[config.mk]
export PLATFORM = asap7
export DESIGN_NAME = display_request_arbiter
export DESIGN_NICKNAME = d
export VERILOG_FILES = /design/src/rtl/display_pkg.sv /design/src/rtl/rr_priority_picker.sv /design/src/rtl/display_request_arbiter.sv
export SDC_FILE = /design/constraint.sdc
export NUM_CORES = 1
export LEC_CHECK = 0
export ABC_AREA = 1
export BUFFER_PORTS_ARGS = -buffer_cell BUFx4_ASAP7_75t_R
export CAP_MARGIN = 40
export CORE_MARGIN = 1
export CORE_UTILIZATION = 55
export CORNER = TC
export CTS_CLUSTER_SIZE = 8
export DETAILED_ROUTE_END_ITERATION = 16
export PLACE_DENSITY = 0.85
export REMOVE_ABC_BUFFERS = 1
export SYNTH_ARGS = -nofsm -noshare
export SYNTH_HDL_FRONTEND = slang
export SYNTH_HIERARCHICAL = 1
export SYNTH_MINIMUM_KEEP_SIZE = 0
export SYNTH_SLANG_ARGS = --single-unit
export TNS_END_PERCENT = 10
[constraint.sdc]
# times in ps, capacitances in fF
create_clock -name clk -period 1030 [get_ports clk]
set_input_delay 103 -clock clk [delete_from_list [all_inputs] [get_ports clk]]
set_output_delay 103 -clock clk [all_outputs]
set_load 2 [all_outputs]
[src/rtl/display_pkg.sv]
// Shared types and limits for the display request arbiter.
package display_pkg;

    localparam int NUM_REQ_MAX = 8;

    typedef enum logic [1:0] {
        IDLE = 2'd0,
        SEND = 2'd1,
        HOLD = 2'd2
    } arb_state_e;

endpackage

[src/rtl/rr_priority_picker.sv]
// Combinational round-robin picker: first active request after the last winner, with wrap.
module rr_priority_picker #(
    parameter int NUM_REQ = 3,
    parameter int IDX_W   = $clog2(NUM_REQ)
) (
    input  logic [NUM_REQ-1:0] req,
    input  logic [IDX_W-1:0]   last,
    output logic [NUM_REQ-1:0] grant,
    output logic [IDX_W-1:0]   idx,
    output logic               any_req
);

    always_comb begin
        int unsigned cand;
        cand    = 0;
        grant   = '0;
        idx     = '0;
        any_req = 1'b0;
        for (int unsigned off = 1; off <= NUM_REQ; off++) begin
            cand = (32'(last) + off) % NUM_REQ;
            if (!any_req && req[cand]) begin
                any_req     = 1'b1;
                grant[cand] = 1'b1;
                idx         = cand[IDX_W-1:0];
            end
        end
    end

endmodule

[src/rtl/display_request_arbiter.sv]
// Round-robin arbiter sharing the 7-segment output driver, with a registered
// output stage and a minimum on-display hold that error requests may cut short.
module display_request_arbiter
    import display_pkg::*;
#(
    parameter int DATA_WIDTH  = 16,
    parameter int NUM_REQ     = 3,
    parameter int HOLD_CYCLES = 1024
) (
    input  logic                          clk,
    input  logic                          rst,
    input  logic [NUM_REQ*DATA_WIDTH-1:0] i_req_data,
    input  logic [NUM_REQ-1:0]            i_req_error,
    input  logic [NUM_REQ-1:0]            i_req_is_neg,
    input  logic [NUM_REQ-1:0]            i_req_valid,
    output logic [NUM_REQ-1:0]            o_req_ready,
    output logic [DATA_WIDTH-1:0]         o_data,
    output logic                          o_error,
    output logic                          o_data_is_neg,
    output logic                          o_valid,
    input  logic                          i_ready,
    output logic [$clog2(NUM_REQ)-1:0]    o_grant_idx
);

    localparam int IDX_W  = $clog2(NUM_REQ);
    localparam int HOLD_W = (HOLD_CYCLES > 1) ? $clog2(HOLD_CYCLES) : 1;
    localparam logic [HOLD_W-1:0] HOLD_LOAD = HOLD_W'((HOLD_CYCLES > 0) ? HOLD_CYCLES - 1 : 0);

    if (NUM_REQ < 2 || NUM_REQ > NUM_REQ_MAX) begin : g_bad_num_req
        $fatal(1, "display_request_arbiter: NUM_REQ must be 2..8");
    end
    if (DATA_WIDTH % 4 != 0) begin : g_bad_data_width
        $fatal(1, "display_request_arbiter: DATA_WIDTH must be a multiple of 4");
    end

    arb_state_e          state;
    arb_state_e          state_nxt;
    logic [IDX_W-1:0]    last;
    logic [HOLD_W-1:0]   hold_cnt;
    logic [NUM_REQ-1:0]  pick_grant;
    logic [IDX_W-1:0]    pick_idx;
    logic                pick_any;
    logic                accept;
    logic                err_pre;

    rr_priority_picker #(
        .NUM_REQ (NUM_REQ),
        .IDX_W   (IDX_W)
    ) u_picker (
        .req     (i_req_valid),
        .last    (last),
        .grant   (pick_grant),
        .idx     (pick_idx),
        .any_req (pick_any)
    );

    // Ready is suppressed during reset so no producer sees a handshake that is then lost.
    assign accept  = (state == IDLE) && !rst && pick_any;
    assign err_pre = |(i_req_valid & i_req_error);

    always_ff @(posedge clk) begin
        if (rst) begin
            state <= IDLE;
        end else begin
            state <= state_nxt;
        end
    end

    always_comb begin
        state_nxt = IDLE;
        case (state)
            IDLE: state_nxt = accept ? SEND : IDLE;
            SEND: begin
                if (!i_ready) begin
                    state_nxt = SEND;
                end else if (HOLD_CYCLES == 0) begin
                    state_nxt = IDLE;
                end else begin
                    state_nxt = HOLD;
                end
            end
            HOLD: state_nxt = (err_pre || hold_cnt == '0) ? IDLE : HOLD;
            default: state_nxt = IDLE;
        endcase
    end

    always_comb begin
        o_req_ready = '0;
        o_valid     = 1'b0;
        case (state)
            IDLE:    if (!rst) o_req_ready = pick_grant;
            SEND:    o_valid = 1'b1;
            default: ;
        endcase
    end

    always_ff @(posedge clk) begin
        if (rst) begin
            o_data        <= '0;
            o_error       <= 1'b0;
            o_data_is_neg <= 1'b0;
            o_grant_idx   <= '0;
            last          <= IDX_W'(NUM_REQ - 1);
        end else if (accept) begin
            o_data        <= i_req_data[int'(pick_idx)*DATA_WIDTH +: DATA_WIDTH];
            o_error       <= i_req_error[pick_idx];
            o_data_is_neg <= i_req_is_neg[pick_idx];
            o_grant_idx   <= pick_idx;
            last          <= pick_idx;
        end
    end

    always_ff @(posedge clk) begin
        if (rst) begin
            hold_cnt <= '0;
        end else if (state == SEND && i_ready) begin
            hold_cnt <= HOLD_LOAD;
        end else if (state == HOLD && hold_cnt != '0) begin
            hold_cnt <= hold_cnt - 1'b1;
        end
    end

endmodule

Word level (Yosys, flattened, before mapping):

Cells that the tools add are included.

* flip-flop bits (word level): 34
* input bits: 60
* output and inout port bits: 24
* word-level logic and storage cells: 79

* add/sub/neg operators: 4
* divide/modulo/power cells: 3
* $lt $le $gt $ge: 7
* equal/unequal tests: 2
* shift-type cells: 1
* muxes and demuxes: 34
* bitwise gates (word level): 3
* reduce and logical (&&, ||, !) cells: 18

Operator list (count)
* >= comparator 32 x 1 -> 1 bit (second input constant): 3
* < comparator 32 x 3 -> 1 bit (second input constant): 3
* modulo 32 x 2 -> 32 bit (second input constant): 3
* variable part select 48 x 7 -> 16 bit: 1
* two-way mux 10 bit: 2
* two-way mux 3 bit: 5
* two-way mux 1 bit: 13
* binary-select mux 1 bit (select 2 bit): 5
* logical NOT 10 bit: 1
* two-way mux 2 bit: 5
* nonzero test 10 bit: 1
* subtractor 10 x 1 -> 10 bit (second input constant): 1
* logical AND 1 bit: 9
* adder 2 x 2 -> 3 bit (second input constant): 2
* demux 1 bit (select 2 bit): 3
* bitwise OR 3 bit: 2
* case mux 2 bit (3 select lines): 1
* adder 2 x 1 -> 3 bit (second input constant): 1
* AND 3 bit: 1
* logical NOT 1 bit: 3
* < comparator 2 x 3 -> 1 bit (second input constant): 1
* OR reduction 3 bit: 1
* == test 2 x 1 -> 1 bit (second input constant): 1
* == test 2 bit (second input constant): 1
* other kinds (3): 3

Longest topological paths before layout:

Gate-level depths: netlist of the first run.

* depth after elaboration: 14
* gate-level depth with buffers: 15
* gate-level depth less buffers: 12

By module:

Netlist of the first run, hierarchy kept.

Modules (own cells, without submodules)
* display_request_arbiter: instances 1, cells each 246, area each 29.233 um^2, sequential area each 9.623 um^2
* rr_priority_picker: instances 1, cells each 39, area each 4.549 um^2, sequential area each 0.000 um^2

Worst setup path after synthesis of the first run:

OpenSTA, ideal clock, no wires.

* path kind: input to register
* start: in i_req_valid[2]
* end: reg o_data[10]
* library setup time: 20.0 ps
* data arrival time: 368.9 ps
* required time: 1010.0 ps
* path slack: 641.1 ps
* stages: 12
* buffers on the path: 4
* cells stage by stage: BUFx2 NAND3x1 NAND2x1 NOR2x2 NAND3x1 NAND3x1 BUFx2 BUFx2 NOR2x1 BUFx2 AO32x1 AO21x1

* longest elaborated chain between the ends: 10
* elaborated cells between the ends (all ways): 18
* those cells by class: shift (1); mux (12); reduce/logical (5)

Ends and longest elaborated chain
* start: declaration: line display_request_arbiter.sv:15 `input logic [NUM_REQ-1:0] i_req_valid,`
* binary-select mux 1 bit (select 2 bit): line rr_priority_picker.sv:21 `if (!any_req && req[cand]) begin`
* two-way mux 1 bit (not written as such): line rr_priority_picker.sv:21
* two-way mux 1 bit: line rr_priority_picker.sv:21
* logical NOT 1 bit: line rr_priority_picker.sv:21
* logical AND 1 bit: line rr_priority_picker.sv:21
* two-way mux 1 bit: line rr_priority_picker.sv:21
* logical NOT 1 bit: line rr_priority_picker.sv:21
* logical AND 1 bit: line rr_priority_picker.sv:21
* two-way mux 2 bit (*): line rr_priority_picker.sv:21
* named net pick_idx[0]: line display_request_arbiter.sv:41 `logic [IDX_W-1:0] pick_idx;`
* variable part select 48 x 7 -> 16 bit (*): line display_request_arbiter.sv:105 `o_data <= i_req_data[int'(pick_idx)*DATA_WIDTH +: DATA_WIDTH];`
* end signal: assignment: line display_request_arbiter.sv:105
* end: declaration: line display_request_arbiter.sv:17 `output logic [DATA_WIDTH-1:0] o_data,`

The timed path passes the listed nets; every way through them passes the cells marked *. The select of a mux whose other input is x is not followed.
A chain may end at the register's enable or synchronous reset.

Final worst setup path of the first run:

* start: reg last[1]
* end: out o_req_ready[1]

* longest elaborated chain between the ends: 13
* elaborated cells between the ends (all ways): 40
* those cells by class: add/sub (3); div (3); order compare (6); mux (19); bitwise (2); reduce/logical (7)

Ends and longest elaborated chain
* start: declaration: line display_request_arbiter.sv:38 `logic [IDX_W-1:0] last;`
* start signal: assignment: line display_request_arbiter.sv:103 `last <= IDX_W'(NUM_REQ - 1);`
* start signal: assignment: line display_request_arbiter.sv:109 `last <= pick_idx;`
* adder 2 x 1 -> 3 bit: line rr_priority_picker.sv:20 `cand = (32'(last) + off) % NUM_REQ;`
* modulo 32 x 2 -> 32 bit: line rr_priority_picker.sv:20
* >= comparator 32 x 1 -> 1 bit (not written as such) (tied with other cells): line rr_priority_picker.sv:23 `grant[cand] = 1'b1;`
* logical AND 1 bit (not written as such) / two-way mux 1 bit (equally long branches): line rr_priority_picker.sv:23, rr_priority_picker.sv:21
* two-way mux 1 bit, on equally long branches: line rr_priority_picker.sv:23, rr_priority_picker.sv:21
* demux 1 bit (select 2 bit) / logical NOT 1 bit (equally long branches): line rr_priority_picker.sv:23, rr_priority_picker.sv:21
* two-way mux 3 bit / logical AND 1 bit (equally long branches): line rr_priority_picker.sv:21
* bitwise OR 3 bit (no line) / two-way mux 1 bit (equally long branches)
* two-way mux 3 bit / logical NOT 1 bit (equally long branches): line rr_priority_picker.sv:21
* bitwise OR 3 bit (no line) / logical AND 1 bit (equally long branches)
* two-way mux 3 bit (*): line rr_priority_picker.sv:21
* named net pick_grant[1]: line display_request_arbiter.sv:40 `logic [NUM_REQ-1:0] pick_grant;`
* two-way mux 3 bit (*): line display_request_arbiter.sv:91 `IDLE: if (!rst) o_req_ready = pick_grant;`
* two-way mux 3 bit (*): line display_request_arbiter.sv:90 `case (state)`
* end: declaration: line display_request_arbiter.sv:16 `output logic [NUM_REQ-1:0] o_req_ready,`

Marked as above.

==> results of run 1 <==
-- routing by layer --
| metal | vias up | wire length (um) | GRT usage [%] |
|---|---|---|---|
| M7 | - | 0 | 0 |
| M6 | 0 | 0 | 0 |
| M5 | 0 | 32 | 3.25 |
| M4 | 41 | 103 | 7.20 |
| M3 | 164 | 313 | 16.4 |
| M2 | 1370 | 242 | 17.3 |
| M1 | 1084 | - | - |
-- cell usage in the layout (no fill, tap or decap), drive strengths merged --
cell     n
BUF     91
INV     40
OR2     36
DFFHQN  33
AND3    26
AO21    24
NOR2    23
NAND2   19
AO32    18
OAI21    9
NAND3    9
AND2     6
AOI21    5
OR3      3
OA21     3
XOR2     3
XNOR2    3
OR5      3
AO22     1
NOR3     1
OR4      1
-- stage by stage --
step | hold slack (ps) | power, mW | cells
finish | 67.2 | 0.141 | 413
global route | 65.7 | 0.145 | 413
CTS | 67.3 | 0.141 | 413
detailed placement | 68.5 | 0.117 | 405
global placement | 67.0 | 0.116 | 405
floorplan | 64.1 | 0.0973 | 266
-- kinds of logic (layout without fill, tap and decap cells) --
family	after synthesis	in the layout	synth area share, %
flip-flops	33	33	28.5
AO/OA/AOI/OAI	60	60	18.6
buffers and inverters	59	131	11.9
XOR/XNOR	6	6	2.85
AND/OR/NAND/NOR	127	127	38.2
-- registers in the layout, indices dropped and copies added, names as in the netlist --
register and cells:
o_grant_idx 2, last 1, state 2, o_error 1, o_data_is_neg 1, hold_cnt 10, o_data 16
-- worst reg2reg max path: cells and delay by family, from the launching register on --
kind / cells / stage delay, ps
AND/OR/NAND/NOR: 6 / 194
buffers and inverters: 3 / 170
flip-flops: 1 / 62
AO/OA/AOI/OAI: 2 / 51
-- worst max-delay path by stage --
stage | start | end | slack [ps] | cells after the start
4_1_cts | last[1]$_SDFFE_PP1P_ | o_req_ready[1] | 525 | 10
2_1_floorplan | o_grant_idx[0]$_SDFFE_PP0P_ | o_data[0]$_SDFFE_PP0P_ | 616 | 11
3_5_place_dp | i_req_valid[1] | o_data[15]$_SDFFE_PP0P_ | 554 | 11
6_report | last[1]$_SDFFE_PP1P_ | o_req_ready[1] | 525 | 10
5_1_grt | last[1]$_SDFFE_PP1P_ | o_req_ready[1] | 507 | 10
3_3_place_gp | i_req_valid[1] | o_data[5]$_SDFFE_PP0P_ | 557 | 11
-- Yosys cell counts (all sizes together) --
cell type   n  area, sq um
OR2        36         3.15
XOR2        3        0.481
DFFHQN     33         9.62
OAI21       9         1.05
AO32       18         2.10
OR4         1        0.117
NOR3        1        0.160
OR3         3        0.262
BUF        19         1.98
XNOR2       3        0.481
AO21       24         2.10
AND2        6        0.583
AO22        1        0.131
NAND3       9         1.44
OA21        3        0.306
NAND2      19         2.13
NOR2       23         2.30
AND3       26         2.42
AOI21       5        0.583
INV        40         2.03
OR5         3        0.350
-- power by group --
group / leakage, nW / total [mW] / internal [mW] / switching, mW
Combinational: 29.8 / 0.0654 / 0.0348 / 0.0306
Sequential: 7.44 / 0.0497 / 0.0469 / 0.00278
Clock: 0.921 / 0.0259 / 0.0125 / 0.0134
Total: 38.1 / 0.141 / 0.0941 / 0.0468
-- layout make-up --
type	instances	area, sq um	share of cell area, %
clock buffers	8	0.802	1.88
inverters	40	2.03	4.75
multi-input cells	193	20.1	47.2
flip-flops and latches	33	9.62	22.5
well taps	56	1.63	3.82
repair buffers	83	8.47	19.8
==> results.toml, run 1 <==
[clock_network]
clock_path_buffers = 2
h-tree-depth = 2
clk_pin_slew_ps = 32
cts_sinks = 33
root_buffer = "BUFx2"
tritoncts.num_buffers = 5
postCtsSetupBuffers = 0
cts-resized-gates = 0
cts-hold-fix-buffers = 0
clk_latency_ps = 53
cts_tree = "built"

[timing]
setup_slack_ps = 525
fmax_ghz = 1.98
period_share_pct = 49.0
finClkSkew_ps = 4.47
slew_violations = 0
finalSetupViolCount = 0
hold_violations = 0
grt_setup_unrepaired = "false"
slew_headroom_pct = 53.4
tns_ps = 0
fin_crit_ps = 505
tightest_slew_ps = 149

[worst_setup_path]
required_ps = 927
crit_buf_inv = 3
crit_family = "simple AND/OR/NAND/NOR gates"
ff2ff_setup_slack_ps = 552
worst_setup_path_start_kind = "register"
r2r-end = "o_data[0]$_SDFFE_PP0P_"
worst_path_max_delay_cell = "DFFHQNx1"
cp_max_fo = 22
crit_type = "register to output port"
r2r_start = "last[1]$_SDFFE_PP1P_"
crit_arrival_ps = 402
endpoint_kind = "output port"
cpPeakStageDelay_ps = 62
worstPathCellList = "INVx1 -> INVx8 -> NAND2x2 -> NOR2x1 -> NOR2x1 -> NAND2x2 -> NAND3x1 -> NAND3x1 -> AND2x2 -> BUFx4"
r2r_cells = 11

[power]
max-vdd-ir-drop_mv = 0.670
power.leakage_nw = 38.1
p_per_area_nw_per_um2 = 3300

[layout]
final_nets = 416
syn_to_final_growth_pct = 26.4
postLayoutCoreUtil_pct = 72.6
fillCellCount = 301
stdcell_area_sq_um = 42.7
num_antenna_cells = 0
drive_gt1_share_pct = 45.9

[hold_path]
hp-start = "hold_cnt[9]$_SDFFE_PP0P_"
min_delay_path_depth = 2
worstHoldEndpoint = "hold_cnt[9]$_SDFFE_PP0P_"
hold_path_class = "register to register"

[place]
dp_hpwl_um = 523
place.gp.congestion = 0.546
place_area_sq_um = 41.9
numPortBuffers = 83
dp_slack_ps = 554

[synth]
syn_area_per_cell_sq_um = 0.119
ys_types = 33
syn_inst = 285
yosys_warnings = 33
seq_area_frac_synth_pct = 28.5
synth_area_sq_um = 33.8
synth-seq-cells = 33

[detailed_routing]
ant_nets = 0
drt_iter0_drc = 22
drt_pass1_iterations = 3
wl_um = 692
vias_per_cell = 6.44
drc = 0
routed-via-count = 2659
wl_per_cell_um = 1.68

[run_status]
outcome = "complete, no violations"

[grt]
grt_use_total_pct = 8.93
grt_max_degree = 29
grt_pass1_wl_um = 1140
grt_pass1_vias = 2541
overflow = 0

[die]
row_count = 28
core_sq_um = 58.8
initial_core_util_pct = 57.5
die_h_um = 9.84
ios = 84
die_x_um = 9.84
dieArea_sq_um = 96.8

[flow_run]
maxCapViolCount = 0
No activity file was read; power rests on OpenSTA's default activity.
==> run 2, diff against run 1 <==
--- a/config.mk
+++ b/config.mk
@@ -5,15 +5,15 @@
 export SDC_FILE = /design/constraint.sdc
 export NUM_CORES = 1
 export LEC_CHECK = 0
-export ABC_AREA = 1
+export ABC_AREA = 0
 export BUFFER_PORTS_ARGS = -buffer_cell BUFx4_ASAP7_75t_R
 export CAP_MARGIN = 40
 export CORE_MARGIN = 1
-export CORE_UTILIZATION = 55
+export CORE_UTILIZATION = 51
 export CORNER = TC
 export CTS_CLUSTER_SIZE = 8
 export DETAILED_ROUTE_END_ITERATION = 16
-export PLACE_DENSITY = 0.85
+export PLACE_DENSITY = 0.82
 export REMOVE_ABC_BUFFERS = 1
 export SYNTH_ARGS = -nofsm -noshare
 export SYNTH_HDL_FRONTEND = slang
==> constraint.sdc (replaced) <==
# times in ps, capacitances in fF
create_clock -name clk -period 530 [get_ports clk]
set_input_delay 53 -clock clk [delete_from_list [all_inputs] [get_ports clk]]
set_output_delay 53 -clock clk [all_outputs]
set_load 2 [all_outputs]
==> run 2 against run 1 <==
  * Critical path depth is 2 lower
  * Wire length is 8.8% lower
  * Final cell count is 6.8% lower
  * Clock power is 50% higher
  * Sequential power rose by 100%
  * First-iteration DRC count rose by 59%
  * Synthesized area fell by 11%
  * Die area fell by 3.2%
  * Synthesized cell count decreased by 12%
  * Flip-flop and latch count did not move
  * Count of clock-buffer cells in the layout unchanged
  * Non-clock buffer count up 2
  * Critical path type is now register to register
==> results.toml, run 2 <==
[clock_network]
h-tree-depth = 2
clk_latency_ps = 51
cts_sinks = 33
root_buffer = "BUFx2"
postCtsSetupBuffers = 0
cts_tree = "built"
cts-hold-fix-buffers = 0
tritoncts.num_buffers = 5
clk_pin_slew_ps = 30
cts-resized-gates = 0
clock_path_buffers = 2

[die]
dieArea_sq_um = 93.6
core_sq_um = 57.6
die_h_um = 9.68
die_x_um = 9.68
row_count = 28
initial_core_util_pct = 52.2
ios = 84

[place]
dp_hpwl_um = 503
dp_slack_ps = 161
dp_cells = 377
numPortBuffers = 83
place.gp.congestion = 0.534

[grt]
overflow = 0
grt_use_total_pct = 8.63
grt_pass1_vias = 2432
grt_max_degree = 39
grt_pass1_wl_um = 1020

[detailed_routing]
drt_iter0_drc = 35
m3RoutedLength_um = 285
drt_pass1_iterations = 3
drc = 0
wl_um = 631
wl_m2_um = 213
vias_per_cell = 6.49
ant_nets = 0
routed-via-count = 2498
dr_wl_m4_um = 77
wl_per_cell_um = 1.64

[layout]
postLayoutCoreUtil_pct = 68.9
num_antenna_cells = 0
final_cell_mix = "BUFx4 (83), INVx1 (36), DFFHQNx1 (33)"
reg.largest.list = "o_data (16), hold_cnt (10)"
largest_reg_flops = 16
regMostFlops = "o_data"
final_common_cell = "BUFx4"
drive_gt1_share_pct = 48.0
finalNonFillerCells = 385
syn_to_final_growth_pct = 31.9
final_nets = 388

[timing]
finalSetupViolCount = 0
setup_slack_ps = 175
slew_headroom_pct = 58.0
period_share_pct = 67.0
fmax_ghz = 2.82
tightest_slew_ps = 134
grt_setup_unrepaired = "false"
hold_violations = 0
fin_crit_ps = 355
slew_violations = 0
finClkSkew_ps = 4.02
tns_ps = 0

[run_status]
outcome = "complete, no violations"

[synth]
ys_types = 29
seq_area_frac_synth_pct = 32.0
synth-seq-cells = 33
synth_top_cell_area_share_pct = 32.0
syn_area_per_cell_sq_um = 0.119
synth_area_sq_um = 30.1
synth_area_leaders = "DFFHQNx1 (32%), AO22x1 (8.3%), OAI21x1 (8.1%)"
synthFlopType = "DFFHQNx1"
synthTopCellsByCount = "INVx1 (36), DFFHQNx1 (33), AO21x1 (27), AND2x2 (24)"
yosys_warnings = 33
yosysTopAreaCell = "DFFHQNx1"
ys_async_sr_fraction_pct = 0
synth.most_common_cell = "INVx1"
syn_inst = 252

[hold_path]
hold_path_class = "input pin to register"

[worst_setup_path]
critPathMostFrequentCell = "INVx1"
worst_path_max_delay_cell = "INVx1"
worst_setup_path_start_kind = "register"
crit_arrival_ps = 394
cp_max_fo = 21
crit_type = "register to register"
cpPeakStageDelay_ps = 66
endpoint_kind = "register"
worstPathCellList = "INVx1 -> AO21x1 -> AOI221x1 -> BUFx3 -> INVx1 -> AND2x2 -> AO22x1 -> OA21x2"
required_ps = 569

[power]
max-vdd-ir-drop_mv = 1.48
power_mw = 0.230
p_per_area_nw_per_um2 = 5810
power.leakage_nw = 34.7

[flow_run]
maxCapViolCount = 0
run 2: changes by cell type in the layout (fill, tap and decap cells not counted), moves of 10 or more:
cell | before | now
OR2x2 | 36 | 1
AND2x2 | 5 | 24
AO22x1 | 1 | 19
AO32x1 | 18 | 0
OA21x2 | 3 | 21
AND3x1 | 23 | 7
NOR2x1 | 18 | 4
OAI21x1 | 9 | 21
OA211x2 | 0 | 10
run 2: metal layers:
metal | global-route usage, % | vias up | share of wire, %
M4 | 5.05 | 60 | 12
M7 | 0 | - | 0
M1 | - | 1021 | -
M2 | 17.4 | 1238 | 34
M5 | 4.51 | 0 | 8.6
M3 | 15.7 | 179 | 45
M6 | 0 | 0 | 0
run 2: through the flow:
stage | hold WS, ps | instance area, sq um
6_report | 47.5 | 39.7
5_1_grt | 43.6 | 39.7
3_3_place_gp | 64.6 | 39.1
3_5_place_dp | 64.9 | 39.1
4_1_cts | 45.7 | 39.7
2_1_floorplan | 48.7 | 28.8
run 2: power by group:
group          total [mW]  switching [mW]  internal (mW)
Sequential         0.0992         0.00984         0.0893
Clock              0.0389          0.0238         0.0151
Combinational      0.0923          0.0395         0.0528
run 2: path summary, 6_finish.rpt:
path / from / end / slack, ps / depth (start not counted)
worst max-delay path: last[1]$_SDFFE_PP1P_ / o_data[12]$_SDFFE_PP0P_ / 175 / 8
worst min-delay path: i_ready / state[0]$_SDFF_PP0_ / 48 / 4
worst max register to register: last[1]$_SDFFE_PP1P_ / o_data[12]$_SDFFE_PP0P_ / 175 / 8
worst min register to register: hold_cnt[0]$_SDFFE_PP0P_ / hold_cnt[0]$_SDFFE_PP0P_ / 64 / 1
run 2: kinds of logic after synthesis:
family                 Yosys count  share of synthesized area, %
AO/OA/AOI/OAI                  107                          39.6
flip-flops                      33                          32.0
buffers and inverters           54                          9.89
AND/OR/NAND/NOR                 58                          18.5
run 2: final cells by class:
cell class	count	area, sq um
flip-flops and latches	33	9.62
multi-input cells	165	17.5
repair buffers	85	8.65
fillers	357	17.9
well taps	56	1.63
clock buffers	8	0.583
inverters	38	1.71
run 2: critical path, delay by kind of cell (launching register included):
family,cells,cell delay [ps]
buffers and inverters,3,129
and+or+nand+nor,1,58
DFF,1,53
AOI/OAI and AO/OA,4,96
